File: config.mk
export PLATFORM = ihp-sg13g2
export DESIGN_NAME = mul_share_sched
export DESIGN_NICKNAME = d
export VERILOG_FILES = /design/src/rtl/mul_share_sched.sv
export SDC_FILE = /design/constraint.sdc
export NUM_CORES = 1
export LEC_CHECK = 0
export BUFFER_PORTS_ARGS = -buffer_cell sg13g2_buf_4
export CAP_MARGIN = 0
export CORE_UTILIZATION = 50
export CTS_CLUSTER_SIZE = 7
export DETAILED_ROUTE_END_ITERATION = 10
export HOLD_SLACK_MARGIN = 0.02
export PLACE_DENSITY = 0.71
export SYNTH_ARGS = -nofsm -noshare
export SYNTH_HDL_FRONTEND = slang
export SYNTH_SLANG_ARGS = --single-unit
export TNS_END_PERCENT = 20
File: constraint.sdc
create_clock -name Clk -period 5.3 [get_ports Clk]
set_input_delay 0.265 -clock Clk [delete_from_list [all_inputs] [get_ports Clk]]
set_output_delay 0.265 -clock Clk [all_outputs]
set_load 0.02 [all_outputs]
File: src/rtl/mul_share_sched.sv
// rtl/mul_share_sched.sv - four signed products a*b, c*d, e*f, g*h through one shared pipelined multiplier
module mul_share_sched #(
    parameter int DATA_WIDTH = 16,
    parameter int MUL_LAT    = 2
) (
    input  logic                         Clk,
    input  logic                         Rst,
    input  logic                         Start,
    input  logic signed [DATA_WIDTH-1:0] a,
    input  logic signed [DATA_WIDTH-1:0] b,
    input  logic signed [DATA_WIDTH-1:0] c,
    input  logic signed [DATA_WIDTH-1:0] d,
    input  logic signed [DATA_WIDTH-1:0] e,
    input  logic signed [DATA_WIDTH-1:0] f,
    input  logic signed [DATA_WIDTH-1:0] g,
    input  logic signed [DATA_WIDTH-1:0] h,
    output logic                         Done,
    output logic                         Busy,
    output logic signed [DATA_WIDTH-1:0] i,
    output logic signed [DATA_WIDTH-1:0] j,
    output logic signed [DATA_WIDTH-1:0] k,
    output logic signed [DATA_WIDTH-1:0] l
);

    localparam int W2 = 2 * DATA_WIDTH;

    typedef enum logic [1:0] {ST_WAIT, ST_ISSUE, ST_DRAIN, ST_FINAL} state_t;

    state_t                         state, state_nxt;
    logic signed [DATA_WIDTH-1:0]   opnd [8];
    logic [1:0]                     idx;
    logic [MUL_LAT-1:0]             pv;
    logic [1:0]                     ptag  [MUL_LAT];
    logic signed [DATA_WIDTH-1:0]   pprod [MUL_LAT];
    logic signed [DATA_WIDTH-1:0]   mul_x, mul_y;
    logic signed [W2-1:0]           mul_full;
    logic                           wr_en;
    logic [1:0]                     wr_tag;

    // Only the low half of the full product is kept; wrap is intentional.
    always_comb begin
        mul_x    = opnd[{idx, 1'b0}];
        mul_y    = opnd[{idx, 1'b1}];
        mul_full = W2'(mul_x) * W2'(mul_y);
        wr_en    = pv[MUL_LAT-1];
        wr_tag   = ptag[MUL_LAT-1];
    end

    always_comb begin
        state_nxt = state;
        case (state)
            ST_WAIT:  if (Start) state_nxt = ST_ISSUE;
            ST_ISSUE: if (idx == 2'd3) state_nxt = ST_DRAIN;
            ST_DRAIN: if (wr_en && wr_tag == 2'd3) state_nxt = ST_FINAL;
            ST_FINAL: state_nxt = ST_WAIT;
            default:  state_nxt = ST_WAIT;
        endcase
    end

    always_ff @(posedge Clk) begin
        if (Rst) state <= ST_WAIT;
        else     state <= state_nxt;
    end

    always_ff @(posedge Clk) begin
        if (Rst) begin
            Done <= 1'b0;
            Busy <= 1'b0;
            idx  <= 2'd0;
            i    <= '0;
            j    <= '0;
            k    <= '0;
            l    <= '0;
            pv   <= '0;
            for (int s = 0; s < 8; s++) opnd[s] <= '0;
            for (int s = 0; s < MUL_LAT; s++) begin
                ptag[s]  <= 2'd0;
                pprod[s] <= '0;
            end
        end else begin
            case (state)
                ST_WAIT: begin
                    Done <= 1'b0;
                    if (Start) begin
                        opnd[0] <= a; opnd[1] <= b; opnd[2] <= c; opnd[3] <= d;
                        opnd[4] <= e; opnd[5] <= f; opnd[6] <= g; opnd[7] <= h;
                        Busy <= 1'b1;
                        idx  <= 2'd0;
                    end
                end
                ST_ISSUE: idx <= idx + 2'd1;
                ST_FINAL: begin
                    Done <= 1'b1;
                    Busy <= 1'b0;
                end
                default: ;
            endcase

            pv[0]    <= (state == ST_ISSUE);
            ptag[0]  <= idx;
            pprod[0] <= mul_full[DATA_WIDTH-1:0];
            for (int s = 1; s < MUL_LAT; s++) begin
                pv[s]    <= pv[s-1];
                ptag[s]  <= ptag[s-1];
                pprod[s] <= pprod[s-1];
            end

            if (wr_en) begin
                case (wr_tag)
                    2'd0: i <= pprod[MUL_LAT-1];
                    2'd1: j <= pprod[MUL_LAT-1];
                    2'd2: k <= pprod[MUL_LAT-1];
                    default: l <= pprod[MUL_LAT-1];
                endcase
            end
        end
    end

endmodule

==> tab_implementation.tex, run 1 <==
\begin{tabular}{lr}
\hline
Metric & Value \\
\hline
\multicolumn{2}{l}{\textbf{CTS}} \\
Worst-skew pair later-pin latency & 0.31 ns \\
\# H-tree levels & 3 \\
Library cell used as clock root buffer & sg13g2\_buf\_8 \\
Post-CTS sizing & 0 \\
Post-CTS Hold Fix Bufs & 0 \\
Buffer depth of the longest clock path & 3 \\
CTS tree & built \\
Sink Count & 238 \\
Reg clk slew, reported paths & 0.03 ns \\
Number of buffers created by CTS & 43 \\
Post-CTS setup buffers & 0 \\
\multicolumn{2}{l}{\textbf{Placed design}} \\
Post-DP HPWL & 44,400 um \\
Total of buffers placed on input and output ports & 196 \\
Cell total after placement & 2,226 \\
Placed cell area & 31,700 um\^{}2 \\
Placer Congestion & 0.564 \\
\multicolumn{2}{l}{\textbf{Route}} \\
Wire length on Metal3 & 23,600 um \\
Total routed wire length on the Metal2 layer & 29,900 um \\
Routed vias/inst & 5.72 \\
Highest signal layer in the routed design & Metal4 \\
Final wirelength & 55,000 um \\
Antenna-violating nets left & 0 \\
Number of design rule violations left after detail routing & 0 \\
Detailed-router iteration count before antenna repair & 5 \\
Total Metal4 wirelength after detailed routing & 1440 um \\
Vias & 13,011 \\
Number of violations reported at the end of detailed-routing iteration 0 & 813 \\
Per-cell routed wire length & 24.2 um \\
\multicolumn{2}{l}{\textbf{Timing}} \\
Max Clock Skew & 0.0186 ns \\
Number of max-fanout violations in the final report & 0 \\
Final critical-path share of the clock period & 78.9\% \\
Final-report setup violation count & 0 \\
Final critical delay including setup and external delays & 4.18 ns \\
Slew Limit Fails & 0 \\
Normalized max-slew margin & 79.4\% \\
Final-report hold violation count & 0 \\
Least-Margin Pin Slew & 0.516 ns \\
RSZ-0062 raised after global routing & false \\
Max Clk Rate & 0.239 GHz \\
Final TNS setup & 0 ns \\
\multicolumn{2}{l}{\textbf{Min path}} \\
Worst min-delay path class & in2reg \\
Worst Hold Depth & 3 \\
\multicolumn{2}{l}{\textbf{Critical path}} \\
Count of cells along the worst register-to-register path & 22 \\
Slowest cell on the critical path & sg13g2\_buf\_1 \\
Critical Path Start Type & flip-flop \\
Slowest cell delay on critical path & 0.36 ns \\
Nature of the critical path endpoint & flip-flop \\
Setup slack of the worst register-to-register path & 1.12 ns \\
Ordered cell list for the critical path & buf\_1 -> buf\_1 -> buf\_1 -> mux4\_1 -> buf\_1 -> nand2\_1 -> xor2\_1 -> xnor2\_1 -> xnor2\_1 -> xnor2\_1 -> xnor2\_1 -> xnor2\_1 -> buf\_1 -> a21oi\_1 -> a221oi\_1 -> nand4\_1 -> xnor2\_1 -> a221oi\_1 -> a221oi\_1 -> a21oi\_1 -> xnor2\_1 -> nor2\_2 \\
Cell repeated most along the worst path & sg13g2\_xnor2\_1 \\
Arr. time, crit path & 4.38 ns \\
Type of the setup path with the least slack & reg2reg \\
Crit Path Max Fanout & 8 \\
Critical path data required time & 5.50 ns \\
\multicolumn{2}{l}{\textbf{Global route}} \\
Global-route total usage across every layer & 9.70\% \\
Number of global-route vias before repair & 12,988 \\
Global-route wire length before repair & 85,700 um \\
Maximum number of pins on one net before global-route repair & 9 \\
Initial antenna violation count & 0 \\
Overflow left after global routing & 0 \\
\multicolumn{2}{l}{\textbf{Cells and area}} \\
Synth-to-Final Area Change & 21.0\% \\
Diodes inserted & 0 \\
Finished layout cell area & 33,800 um\^{}2 \\
Layout Nets & 2,402 \\
Final instance count without filler cells & 2,275 \\
Filler cell count in the final layout & 2,887 \\
Core utilization of the finished layout & 61.1\% \\
Share of cells above drive strength 1 & 11.5\% \\
\multicolumn{2}{l}{\textbf{Power and ir drop}} \\
Relative contribution of combinational cells to total power & 10.3\% \\
Highest ir drop seen on vdd & 4.17 mV \\
Final total power & 4.86 mW \\
Static power due to leakage & 1540 nW \\
Clock power frac & 36.7\% \\
Switching share of total power & 18.1\% \\
Internal Pwr Total & 3.98 mW \\
Net switching power & 0.877 mW \\
Total power density per cell area & 144 nW/um\^{}2 \\
Sequential power share & 53.1\% \\
\multicolumn{2}{l}{\textbf{Yosys}} \\
Dominant register cell in the synthesized netlist & sg13g2\_dfrbpq\_1 \\
Synthesized area per cell & 15.4 um\^{}2 \\
Gate count of the mapped netlist & 1,815 \\
Number of distinct library cells after synthesis & 38 \\
Synthesized flop and latch total & 238 \\
Cell area after synthesis & 27,900 um\^{}2 \\
Number of warnings printed during yosys synthesis & 1 \\
Sequential element share of the synthesized area & 41.8\% \\
\multicolumn{2}{l}{\textbf{Floorplan}} \\
Starting density of the core & 50.5\% \\
Die footprint & 73,600 um\^{}2 \\
Die height & 271 um \\
Core area & 55,200 um\^{}2 \\
Io pins & 197 \\
Placement row count & 62 \\
Width of the chip & 271 um \\
Taps Inserted & 0 \\
\multicolumn{2}{l}{\textbf{Flow run}} \\
Max cap viols & 0 \\
\multicolumn{2}{l}{\textbf{Outcome}} \\
Outcome & finished clean \\
\hline
\end{tabular}
[worst max-delay path, delay by kind of cell, from the launching register on]
kind                   cells  cell delay, ns
AND/OR/NAND/NOR            3            0.29
AO/OA/AOI/OAI              5            0.61
XOR/XNOR                   8            1.31
buffers and inverters      5            1.25
multiplexers               1            0.36
flip-flops                 1            0.24
[cell type report]
class	count	area (um^2)	share of cell area, %
Clock buffer	49	2030	6.00
Tie cell	238	1730	5.12
Multi-Input combinational cell	1271	13700	40.6
Sequential cell	238	11700	34.5
Inverter	151	824	2.44
Timing Repair Buffer	328	3800	11.3
[final timing paths]
check | endpoint | start
worst max-delay path | pprod[0][14] | flip-flop
worst min-delay path | opnd[7][0] | h[0]
worst max register to register | pprod[0][14] | flip-flop
worst min register to register | pprod[0][20] | pprod[0][4]
[power by group through the flow]
stage | logic, mW | clock network, mW | registers (mW)
after global placement | 0.482 | 0 | 2.60
after global routing | 0.548 | 1.87 | 2.58
after CTS | 0.494 | 1.80 | 2.58
after detailed placement | 0.492 | 0 | 2.60
final | 0.498 | 1.78 | 2.58
after floorplan | 0.388 | 0 | 2.58
[kinds of logic (layout without fill, tap and decap cells)]
group | Yosys count | in the layout | synth area share (%)
flops | 238 | 238 | 41.8
other cells | 1 | 238 | 0.0260
buf+inv | 305 | 528 | 9.02
simple gates | 588 | 588 | 17.0
xor+xnor | 228 | 228 | 11.9
mux | 44 | 44 | 5.15
compound gates | 411 | 411 | 15.1
[cells in the mapped netlist (all sizes together), types with 7 or more instances]
cell | instances | area (um^2)
nor3 | 10 | 90.7
nor2b | 33 | 303
inv | 151 | 824
a221oi | 16 | 232
mux4 | 32 | 1220
nand3b | 7 | 88.9
nand2b | 24 | 218
and2 | 26 | 238
nand2 | 331 | 2420
a21o | 32 | 406
xnor2 | 161 | 2340
nand4 | 19 | 207
nor2 | 82 | 610
o21ai | 80 | 726
xor2 | 67 | 973
nand3 | 26 | 236
a22oi | 150 | 1630
dfrbpq | 238 | 11700
or2 | 12 | 109
buf | 154 | 1690
mux2 | 12 | 218
a21oi | 133 | 1220
[flip-flops by register name, summed over array words and instances, names as in the netlist, named ones only]
signal  cells
state       2
k          16
pv          2
j          16
opnd      128
l          16
Done        1
pprod      32
Busy        1
ptag        4
i          16
idx         2
[metal layers]
layer | vias to the layer above | track usage (%)
Metal3 | 264 | 14.9
Metal5 | - | 0
Metal1 | 6948 | -
Metal4 | 0 | 0.164
Metal2 | 5799 | 24.7
[cell usage in the layout (no fill, tap or decap), types with 3 or more instances in the layout]
| master | n |
|---|---|
| sg13g2_a21o_1 | 32 |
| sg13g2_a21oi_1 | 130 |
| sg13g2_a21oi_2 | 3 |
| sg13g2_a221oi_1 | 16 |
| sg13g2_a22oi_1 | 150 |
| sg13g2_and2_1 | 25 |
| sg13g2_and3_1 | 5 |
| sg13g2_and4_1 | 3 |
| sg13g2_buf_1 | 132 |
| sg13g2_buf_16 | 40 |
| sg13g2_buf_4 | 196 |
| sg13g2_buf_8 | 9 |
| sg13g2_dfrbpq_1 | 238 |
| sg13g2_inv_1 | 150 |
| sg13g2_mux2_1 | 12 |
| sg13g2_mux4_1 | 32 |
| sg13g2_nand2_1 | 325 |
| sg13g2_nand2_2 | 6 |
| sg13g2_nand2b_1 | 24 |
| sg13g2_nand3_1 | 26 |
| sg13g2_nand3b_1 | 7 |
| sg13g2_nand4_1 | 19 |
| sg13g2_nor2_1 | 78 |
| sg13g2_nor2_2 | 4 |
| sg13g2_nor2b_1 | 32 |
| sg13g2_nor3_1 | 10 |
| sg13g2_nor4_1 | 5 |
| sg13g2_o21ai_1 | 80 |
| sg13g2_or2_1 | 12 |
| sg13g2_or3_1 | 4 |
| sg13g2_tiehi | 238 |
| sg13g2_xnor2_1 | 161 |
| sg13g2_xor2_1 | 67 |
[metrics by stage]
step                      setup WS, ns  hold WS, ns
after global routing             0.719       0.0918
after detailed placement          1.14        0.249
after floorplan                   2.34        0.246
after CTS                         1.15       0.0907
final                             1.12        0.129
after global placement            1.28        0.247
Note: power is estimated with default switching activity, not from simulation.
==> inputs of run 2 (changes only) <==
--- a/config.mk
+++ b/config.mk
@@ -5,6 +5,7 @@
 export SDC_FILE = /design/constraint.sdc
 export NUM_CORES = 1
 export LEC_CHECK = 0
+export ABC_AREA = 1
 export BUFFER_PORTS_ARGS = -buffer_cell sg13g2_buf_4
 export CAP_MARGIN = 0
 export CORE_UTILIZATION = 50
==> constraint.sdc (replaced) <==
create_clock -name Clk -period 4.1 [get_ports Clk]
set_input_delay 0.205 -clock Clk [delete_from_list [all_inputs] [get_ports Clk]]
set_output_delay 0.205 -clock Clk [all_outputs]
set_load 0.02 [all_outputs]
==> tab_implementation.tex, run 2 <==
\begin{tabular}{lr}
\hline
Metric & Value \\
\hline
\multicolumn{2}{l}{\textbf{Yosys}} \\
Number of warnings printed during yosys synthesis & 1 (unchanged) \\
Ranking of synthesized cells by instance count & 370 x sg13g2\_nand2\_1, 256 x sg13g2\_inv\_1, 238 x sg13g2\_dfrbpq\_1 \\
Number of distinct library cells after synthesis & 33 (-13\%) \\
Cell area after synthesis & 28,100 um\^{}2 (+0.75\%) \\
Synthesized flop and latch total & 238 (unchanged) \\
Most frequent cell after synthesis & sg13g2\_nand2\_1 \\
Cell types occupying the most area after synthesis & sg13g2\_dfrbpq\_1 41\%, sg13g2\_nand2\_1 9.6\%, sg13g2\_o21ai\_1 7.5\%, sg13g2\_xnor2\_1 5.1\%, sg13g2\_inv\_1 5.0\% \\
Biggest area consumer among synthesized cells & sg13g2\_dfrbpq\_1 \\
Synthesized area per cell & 13.8 um\^{}2 (-10\%) \\
Fraction of synthesized cell area taken by the top area cell type & 41.5\% (-0.32 points) \\
Multiplexer area fraction after synthesis & 0\% (-5.2 points) \\
Post-synthesis xor/xnor area fraction & 9.19\% (-2.7 points) \\
Share of the synthesized area in compound gates (AO/OA/AOI/OAI) & 13.6\% (-1.5 points) \\
Sequential element share of the synthesized area & 41.5\% (-0.32 points) \\
Dominant combinational cell family by area after synthesis & simple AND/OR/NAND/NOR gates \\
Gate count of the mapped netlist & 2,032 (+12\%) \\
Dominant register cell in the synthesized netlist & sg13g2\_dfrbpq\_1 \\
Simple-gate portion of the synthesized area & 24.6\% (+7.6 points) \\
\multicolumn{2}{l}{\textbf{Placed design}} \\
Post-DP HPWL & 44,600 um (+0.48\%) \\
Pre-CTS setup slack & 0.418 ns (-0.722 ns) \\
Cell total after placement & 2,478 (+11\%) \\
Total of buffers placed on input and output ports & 196 (unchanged) \\
Placer Congestion & 0.527 (-6.5\%) \\
\multicolumn{2}{l}{\textbf{Critical path}} \\
Slowest cell on the critical path & sg13g2\_dfrbpq\_1 \\
Crit Path Max Fanout & 8 (unchanged) \\
Critical path data required time & 4.29 ns (-1.21 ns) \\
Slowest cell delay on critical path & 0.36 ns (about the same) \\
Nature of the critical path endpoint & flip-flop \\
Critical Path Start Type & flip-flop \\
Type of the setup path with the least slack & reg2reg \\
Arr. time, crit path & 3.89 ns (-0.49 ns) \\
\multicolumn{2}{l}{\textbf{Power and ir drop}} \\
Total power density per cell area & 214 nW/um\^{}2 (+48\%) \\
Highest ir drop seen on vdd & 4.70 mV (+13\%) \\
Clock power frac & 31.8\% (-4.9 points) \\
Sequential power share & 47.9\% (-5.2 points) \\
Final total power & 7.27 mW (+50\%) \\
Static power due to leakage & 1540 nW (about the same) \\
Relative contribution of combinational cells to total power & 20.4\% (+10 points) \\
Net switching power & 1.68 mW (+92\%) \\
Internal Pwr Total & 5.58 mW (+40\%) \\
Switching share of total power & 23.1\% (+5.1 points) \\
\multicolumn{2}{l}{\textbf{Timing}} \\
Final TNS setup & 0 ns (unchanged) \\
RSZ-0062 raised after global routing & false \\
Normalized max-slew margin & 78.3\% (-1.1 points) \\
Final critical delay including setup and external delays & 3.70 ns (-0.482 ns) \\
Setup slack of the critical path after layout & 0.402 ns (-0.718 ns) \\
Number of max-fanout violations in the final report & 0 (unchanged) \\
Final-report setup violation count & 0 (unchanged) \\
Max Clk Rate & 0.270 GHz (+13\%) \\
Max Clock Skew & 0.00942 ns (-0.00922 ns) \\
Slew Limit Fails & 0 (unchanged) \\
Final critical-path share of the clock period & 90.2\% (+11 points) \\
Least-Margin Pin Slew & 0.545 ns (+0.0284 ns) \\
Final-report hold violation count & 0 (unchanged) \\
\multicolumn{2}{l}{\textbf{Floorplan}} \\
Starting density of the core & 50.7\% (+0.17 points) \\
Width of the chip & 272 um (+0.33\%) \\
Die footprint & 74,000 um\^{}2 (+0.66\%) \\
Placement row count & 62 (unchanged) \\
Die height & 272 um (+0.33\%) \\
Io pins & 197 (unchanged) \\
Core area & 55,500 um\^{}2 (+0.41\%) \\
Taps Inserted & 0 (unchanged) \\
\multicolumn{2}{l}{\textbf{Cells and area}} \\
Share of cells above drive strength 1 & 14.2\% (+2.8 points) \\
Largest register by flop count & opnd \\
Max reg flops & 128 (unchanged) \\
Layout Nets & 2,656 (+11\%) \\
Core utilization of the finished layout & 61.3\% (+0.20 points) \\
Commonest cells after routing, fill and taps aside & 370 x sg13g2\_nand2\_1, 256 x sg13g2\_inv\_1, 238 x sg13g2\_dfrbpq\_1, 238 x sg13g2\_tiehi, 233 x sg13g2\_o21ai\_1 \\
Final instance count without filler cells & 2,529 (+11\%) \\
Filler cell count in the final layout & 2,970 (+2.9\%) \\
Biggest registers after layout & opnd (128), pprod (32) \\
Diodes inserted & 0 (unchanged) \\
Synth-to-Final Area Change & 21.0\% (about the same) \\
Most common cell after layout, fill and taps aside & sg13g2\_nand2\_1 \\
\multicolumn{2}{l}{\textbf{Route}} \\
Antenna-violating nets left & 0 (unchanged) \\
Detailed-router iteration count before antenna repair & 4 (-1) \\
Number of violations reported at the end of detailed-routing iteration 0 & 731 (-10\%) \\
Per-cell routed wire length & 21.4 um (-11\%) \\
Highest signal layer in the routed design & Metal4 \\
Total routed wire length on the Metal2 layer & 30,400 um (+1.5\%) \\
Final wirelength & 54,200 um (-1.4\%) \\
Vias & 13,264 (+1.9\%) \\
Number of design rule violations left after detail routing & 0 (unchanged) \\
Total Metal4 wirelength after detailed routing & 1920 um (+33\%) \\
Routed vias/inst & 5.24 (-8.3\%) \\
Wire length on Metal3 & 21,900 um (-7.1\%) \\
\multicolumn{2}{l}{\textbf{CTS}} \\
Post-CTS setup buffers & 0 (unchanged) \\
\# H-tree levels & 3 (unchanged) \\
Sink Count & 238 (unchanged) \\
Buffer depth of the longest clock path & 3 (unchanged) \\
Number of buffers created by CTS & 43 (unchanged) \\
Library cell used as clock root buffer & sg13g2\_buf\_8 \\
Worst-skew pair later-pin latency & 0.31 ns (about the same) \\
CTS tree & built \\
Reg clk slew, reported paths & 0.03 ns (about the same) \\
\multicolumn{2}{l}{\textbf{Global route}} \\
Global-route total usage across every layer & 9.58\% (-0.11 points) \\
Overflow left after global routing & 0 (unchanged) \\
Maximum number of pins on one net before global-route repair & 9 (unchanged) \\
Global-route wire length before repair & 85,200 um (-0.60\%) \\
Number of global-route vias before repair & 13,384 (+3.0\%) \\
Initial antenna violation count & 0 (unchanged) \\
\multicolumn{2}{l}{\textbf{Outcome}} \\
Outcome & finished clean \\
\multicolumn{2}{l}{\textbf{Flow run}} \\
Max cap viols & 0 (unchanged) \\
\multicolumn{2}{l}{\textbf{Min path}} \\
Worst min-delay path class & in2reg \\
\hline
\end{tabular}
-- run 2: metal layers --
metal   GRT usage, %  vias up
Metal5             0        -
Metal4         0.284        0
Metal2          25.2     5730
Metal1             -     7317
Metal3          13.9      217
-- run 2: path summary, 6_finish.rpt --
check | cells after the start | slack [ns] | startpoint | end
max reg2reg | 32 | 0.40 | flip-flop | pprod[0][15]
max | 32 | 0.40 | flip-flop | pprod[0][15]
min | 2 | 0.06 | Rst | ptag[0][2]
min reg2reg | 1 | 0.25 | ptag[0][0] | ptag[0][2]
-- run 2: cell families after synthesis --
logic type,Yosys count
and+or+nand+nor,835
AOI/OAI and AO/OA,406
buffers and inverters,374
DFF,238
xor gates and xnor gates,178
other,1
-- run 2: worst max-delay path, delay by kind of cell, from the launching register on --
| family | cells | cell delay, ns |
|---|---|---|
| simple gates | 18 | 1.13 |
| xor+xnor | 7 | 1.12 |
| buf+inv | 4 | 0.72 |
| flops | 1 | 0.36 |
| compound gates | 3 | 0.26 |
-- run 2: power groups by stage --
stage / sequential, mW / clock, mW / combinational, mW
global placement: 3.50 / 0 / 1.44
finish: 3.48 / 2.31 / 1.48
CTS: 3.48 / 2.33 / 1.48
floorplan: 3.47 / 0 / 1.27
global route: 3.49 / 2.42 / 1.65
detailed placement: 3.50 / 0 / 1.47
-- run 2: through the flow --
| step | instance area (um^2) | hold slack, ns |
|---|---|---|
| after detailed placement | 31900 | 0.248 |
| after global routing | 34000 | 0.0251 |
| final | 34000 | 0.0604 |
| after floorplan | 29800 | 0.246 |
| after CTS | 34000 | 0.0212 |
| after global placement | 31900 | 0.248 |
-- run 2: cell type report --
| type | instances | area, um^2 | share of cell area (%) |
|---|---|---|---|
| Tie cell | 238 | 1730 | 5.08 |
| Inverter | 261 | 1470 | 4.32 |
| Sequential cell | 238 | 11700 | 34.3 |
| Multi-Input combinational cell | 1419 | 13300 | 39.2 |
| Clock buffer | 49 | 2030 | 5.96 |
| Timing Repair Buffer | 324 | 3800 | 11.2 |
-- run 2: what timing repair did --
| action | in CTS | in global routing |
|---|---|---|
| resized for setup | 0 | 0 |
| hold buffers | 1 | 1 |
| endpoints found under the hold margin | 1 | 1 |
==> inputs of run 3 (changes only) <==
--- a/config.mk
+++ b/config.mk
@@ -13,6 +13,7 @@
 export DETAILED_ROUTE_END_ITERATION = 10
 export HOLD_SLACK_MARGIN = 0.02
 export PLACE_DENSITY = 0.71
+export REMOVE_ABC_BUFFERS = 1
 export SYNTH_ARGS = -nofsm -noshare
 export SYNTH_HDL_FRONTEND = slang
 export SYNTH_SLANG_ARGS = --single-unit
==> tab_implementation.tex, run 3 (synthesized netlist as in run 2, its figures left out) <==
\begin{tabular}{lr}
\hline
Metric & Value \\
\hline
\multicolumn{2}{l}{\textbf{Timing}} \\
Hold Worst Slack & 0.0621 ns (+0.00175 ns) \\
Max Clock Skew & 0.0126 ns (+0.00320 ns) \\
Final TNS setup & 0 ns (unchanged) \\
Final critical delay including setup and external delays & 3.67 ns (-0.0264 ns) \\
Final-report setup violation count & 0 (unchanged) \\
Final critical-path share of the clock period & 89.5\% (-0.64 points) \\
Normalized max-slew margin & 79.4\% (+1.1 points) \\
RSZ-0062 raised after global routing & false \\
Least-Margin Pin Slew & 0.518 ns (-0.0273 ns) \\
Max Clk Rate & 0.272 GHz (+0.72\%) \\
Number of max-fanout violations in the final report & 0 (unchanged) \\
Final-report hold violation count & 0 (unchanged) \\
Slew Limit Fails & 0 (unchanged) \\
\multicolumn{2}{l}{\textbf{Power and ir drop}} \\
Highest ir drop seen on vdd & 11.2 mV (+140\%) \\
Internal Pwr Total & 5.58 mW (about the same) \\
Switching share of total power & 23.0\% (-0.13 points) \\
Total power density per cell area & 213 nW/um\^{}2 (-0.16\%) \\
Relative contribution of combinational cells to total power & 20.6\% (+0.2 points) \\
Net switching power & 1.67 mW (-0.78\%) \\
Static power due to leakage & 1540 nW (about the same) \\
Clock power frac & 31.6\% (-0.2 points) \\
Sequential power share & 47.8\% (about the same) \\
\multicolumn{2}{l}{\textbf{Placed design}} \\
Total of buffers placed on input and output ports & 196 (unchanged) \\
Placer Congestion & 0.521 (-1.3\%) \\
Placed cell area & 32,000 um\^{}2 (about the same) \\
Post-DP HPWL & 42,500 um (-4.7\%) \\
Cell total after placement & 2,480 (+0.081\%) \\
\multicolumn{2}{l}{\textbf{Critical path}} \\
Arr. time, crit path & 3.85 ns (-0.04 ns) \\
Number of buffers and inverters on the critical path & 3 (-1) \\
Critical Path Start Type & flip-flop \\
Cell repeated most along the worst path & sg13g2\_xnor2\_1 \\
Crit Path Max Fanout & 8 (unchanged) \\
Slowest cell delay on critical path & 0.29 ns (-0.07 ns) \\
Nature of the critical path endpoint & flip-flop \\
Kind of cell adding the most delay to the critical path & XOR/XNOR gates \\
Slowest cell on the critical path & sg13g2\_dfrbpq\_2 \\
Type of the setup path with the least slack & reg2reg \\
Critical path data required time & 4.28 ns (about the same) \\
\multicolumn{2}{l}{\textbf{CTS}} \\
\# H-tree levels & 3 (unchanged) \\
Library cell used as clock root buffer & sg13g2\_buf\_8 \\
Number of buffers created by CTS & 43 (unchanged) \\
Reg clk slew, reported paths & 0.03 ns (about the same) \\
Post-CTS sizing & 0 (unchanged) \\
Post-CTS Hold Fix Bufs & 0 (-1) \\
Buffer depth of the longest clock path & 3 (unchanged) \\
Post-CTS setup buffers & 0 (unchanged) \\
Sink Count & 238 (unchanged) \\
Worst-skew pair later-pin latency & 0.31 ns (about the same) \\
CTS tree & built \\
\multicolumn{2}{l}{\textbf{Global route}} \\
Global-route total usage across every layer & 9.14\% (-0.44 points) \\
Metal2 demand-to-capacity share in global routing & 21.7\% (-3.6 points) \\
Global-route wire length before repair & 82,600 um (-3.0\%) \\
Maximum number of pins on one net before global-route repair & 9 (unchanged) \\
Metal3 capacity usage during global routing & 15.4\% (+1.5 points) \\
Initial antenna violation count & 0 (unchanged) \\
Number of global-route vias before repair & 13,675 (+2.2\%) \\
Overflow left after global routing & 0 (unchanged) \\
Most Used Layer, Global Route & Metal2 \\
GRT Metal4 Usage & 0\% (-0.28 points) \\
\multicolumn{2}{l}{\textbf{Flow run}} \\
Max cap viols & 0 (unchanged) \\
\multicolumn{2}{l}{\textbf{Cells and area}} \\
Share of cells above drive strength 1 & 14.4\% (+0.12 points) \\
Biggest registers after layout & opnd (128), pprod (32) \\
Final instance count without filler cells & 2,529 (unchanged) \\
Most common cell after layout, fill and taps aside & sg13g2\_nand2\_1 \\
Finished layout cell area & 34,000 um\^{}2 (about the same) \\
Core utilization of the finished layout & 61.3\% (about the same) \\
Commonest cells after routing, fill and taps aside & 370 x sg13g2\_nand2\_1, 256 x sg13g2\_inv\_1, 238 x sg13g2\_tiehi \\
Largest register by flop count & opnd \\
Synth-to-Final Area Change & 20.9\% (about the same) \\
Layout Nets & 2,656 (unchanged) \\
Max reg flops & 128 (unchanged) \\
Diodes inserted & 0 (unchanged) \\
\multicolumn{2}{l}{\textbf{Floorplan}} \\
Die footprint & 74,000 um\^{}2 (unchanged) \\
Taps Inserted & 0 (unchanged) \\
Placement row count & 62 (unchanged) \\
Starting density of the core & 50.7\% (unchanged) \\
Core area & 55,500 um\^{}2 (unchanged) \\
Io pins & 197 (unchanged) \\
Die height & 272 um (unchanged) \\
Width of the chip & 272 um (unchanged) \\
\multicolumn{2}{l}{\textbf{Route}} \\
Final wirelength & 51,600 um (-4.8\%) \\
Antenna-violating nets left & 0 (unchanged) \\
Number of violations reported at the end of detailed-routing iteration 0 & 563 (-23\%) \\
Detailed-router iteration count before antenna repair & 5 (+1) \\
Per-cell routed wire length & 20.4 um (-4.8\%) \\
Number of design rule violations left after detail routing & 0 (unchanged) \\
Routed vias/inst & 5.20 (-0.87\%) \\
Vias & 13,148 (-0.87\%) \\
\multicolumn{2}{l}{\textbf{Outcome}} \\
Outcome & finished clean \\
\multicolumn{2}{l}{\textbf{Min path}} \\
Worst min-delay path class & in2reg \\
\hline
\end{tabular}
[run 3: cell count changes in the layout (fill, tap and decap cells not counted), sizes merged]
| cell | delta |
|---|---|
| dlygate4sd3 | -2 |
| buf | +2 |
[run 3: routing by layer]
layer	share of wire (%)	wire length (um)
Metal3	46	23800
Metal2	51	26400
Metal5	0	0
Metal4	2.6	1360
[run 3: cell type report]
| type | count | area, um^2 |
|---|---|---|
| clock buffer | 49 | 2030 |
| sequential | 238 | 11700 |
| fill | 2960 | 21500 |
| tie | 238 | 1730 |
| timing repair buffer | 324 | 3790 |
| inverter | 261 | 1470 |
| multi-input combinational | 1419 | 13300 |
[run 3: worst paths after layout]
check / startpoint / to / slack (ns) / depth (start not counted)
setup reg to reg: flip-flop / pprod[0][15] / 0.43 / 28
setup / recovery: flip-flop / pprod[0][15] / 0.43 / 28
hold / removal: f[7] / opnd[5][7] / 0.06 / 3
hold reg to reg: pprod[0][10] / pprod[0][26] / 0.25 / 1
[run 3: power groups by stage]
stage               Combinational, mW  Clock [mW]  Sequential (mW)
floorplan                        1.10           0             3.50
finish                           1.49        2.29             3.47
global route                     1.67        2.41             3.48
CTS                              1.49        2.32             3.47
global placement                 1.45           0             3.49
detailed placement               1.48           0             3.49
[run 3: stage by stage]
stage / worst slack (ns) / total power [mW]
6_report: 0.429 / 7.25
5_1_grt: 0.0110 / 7.56
4_1_cts: 0.291 / 7.28
3_5_place_dp: 0.313 / 4.98
3_3_place_gp: 0.378 / 4.94
2_1_floorplan: 0.389 / 4.59
[run 3: worst reg2reg max path, delay by kind of cell, from the launching register on]
kind | cells | stage delay [ns]
AO/OA/AOI/OAI | 1 | 0.13
AND/OR/NAND/NOR | 16 | 1.18
flip-flops | 1 | 0.29
XOR/XNOR | 8 | 1.33
buffers and inverters | 3 | 0.62
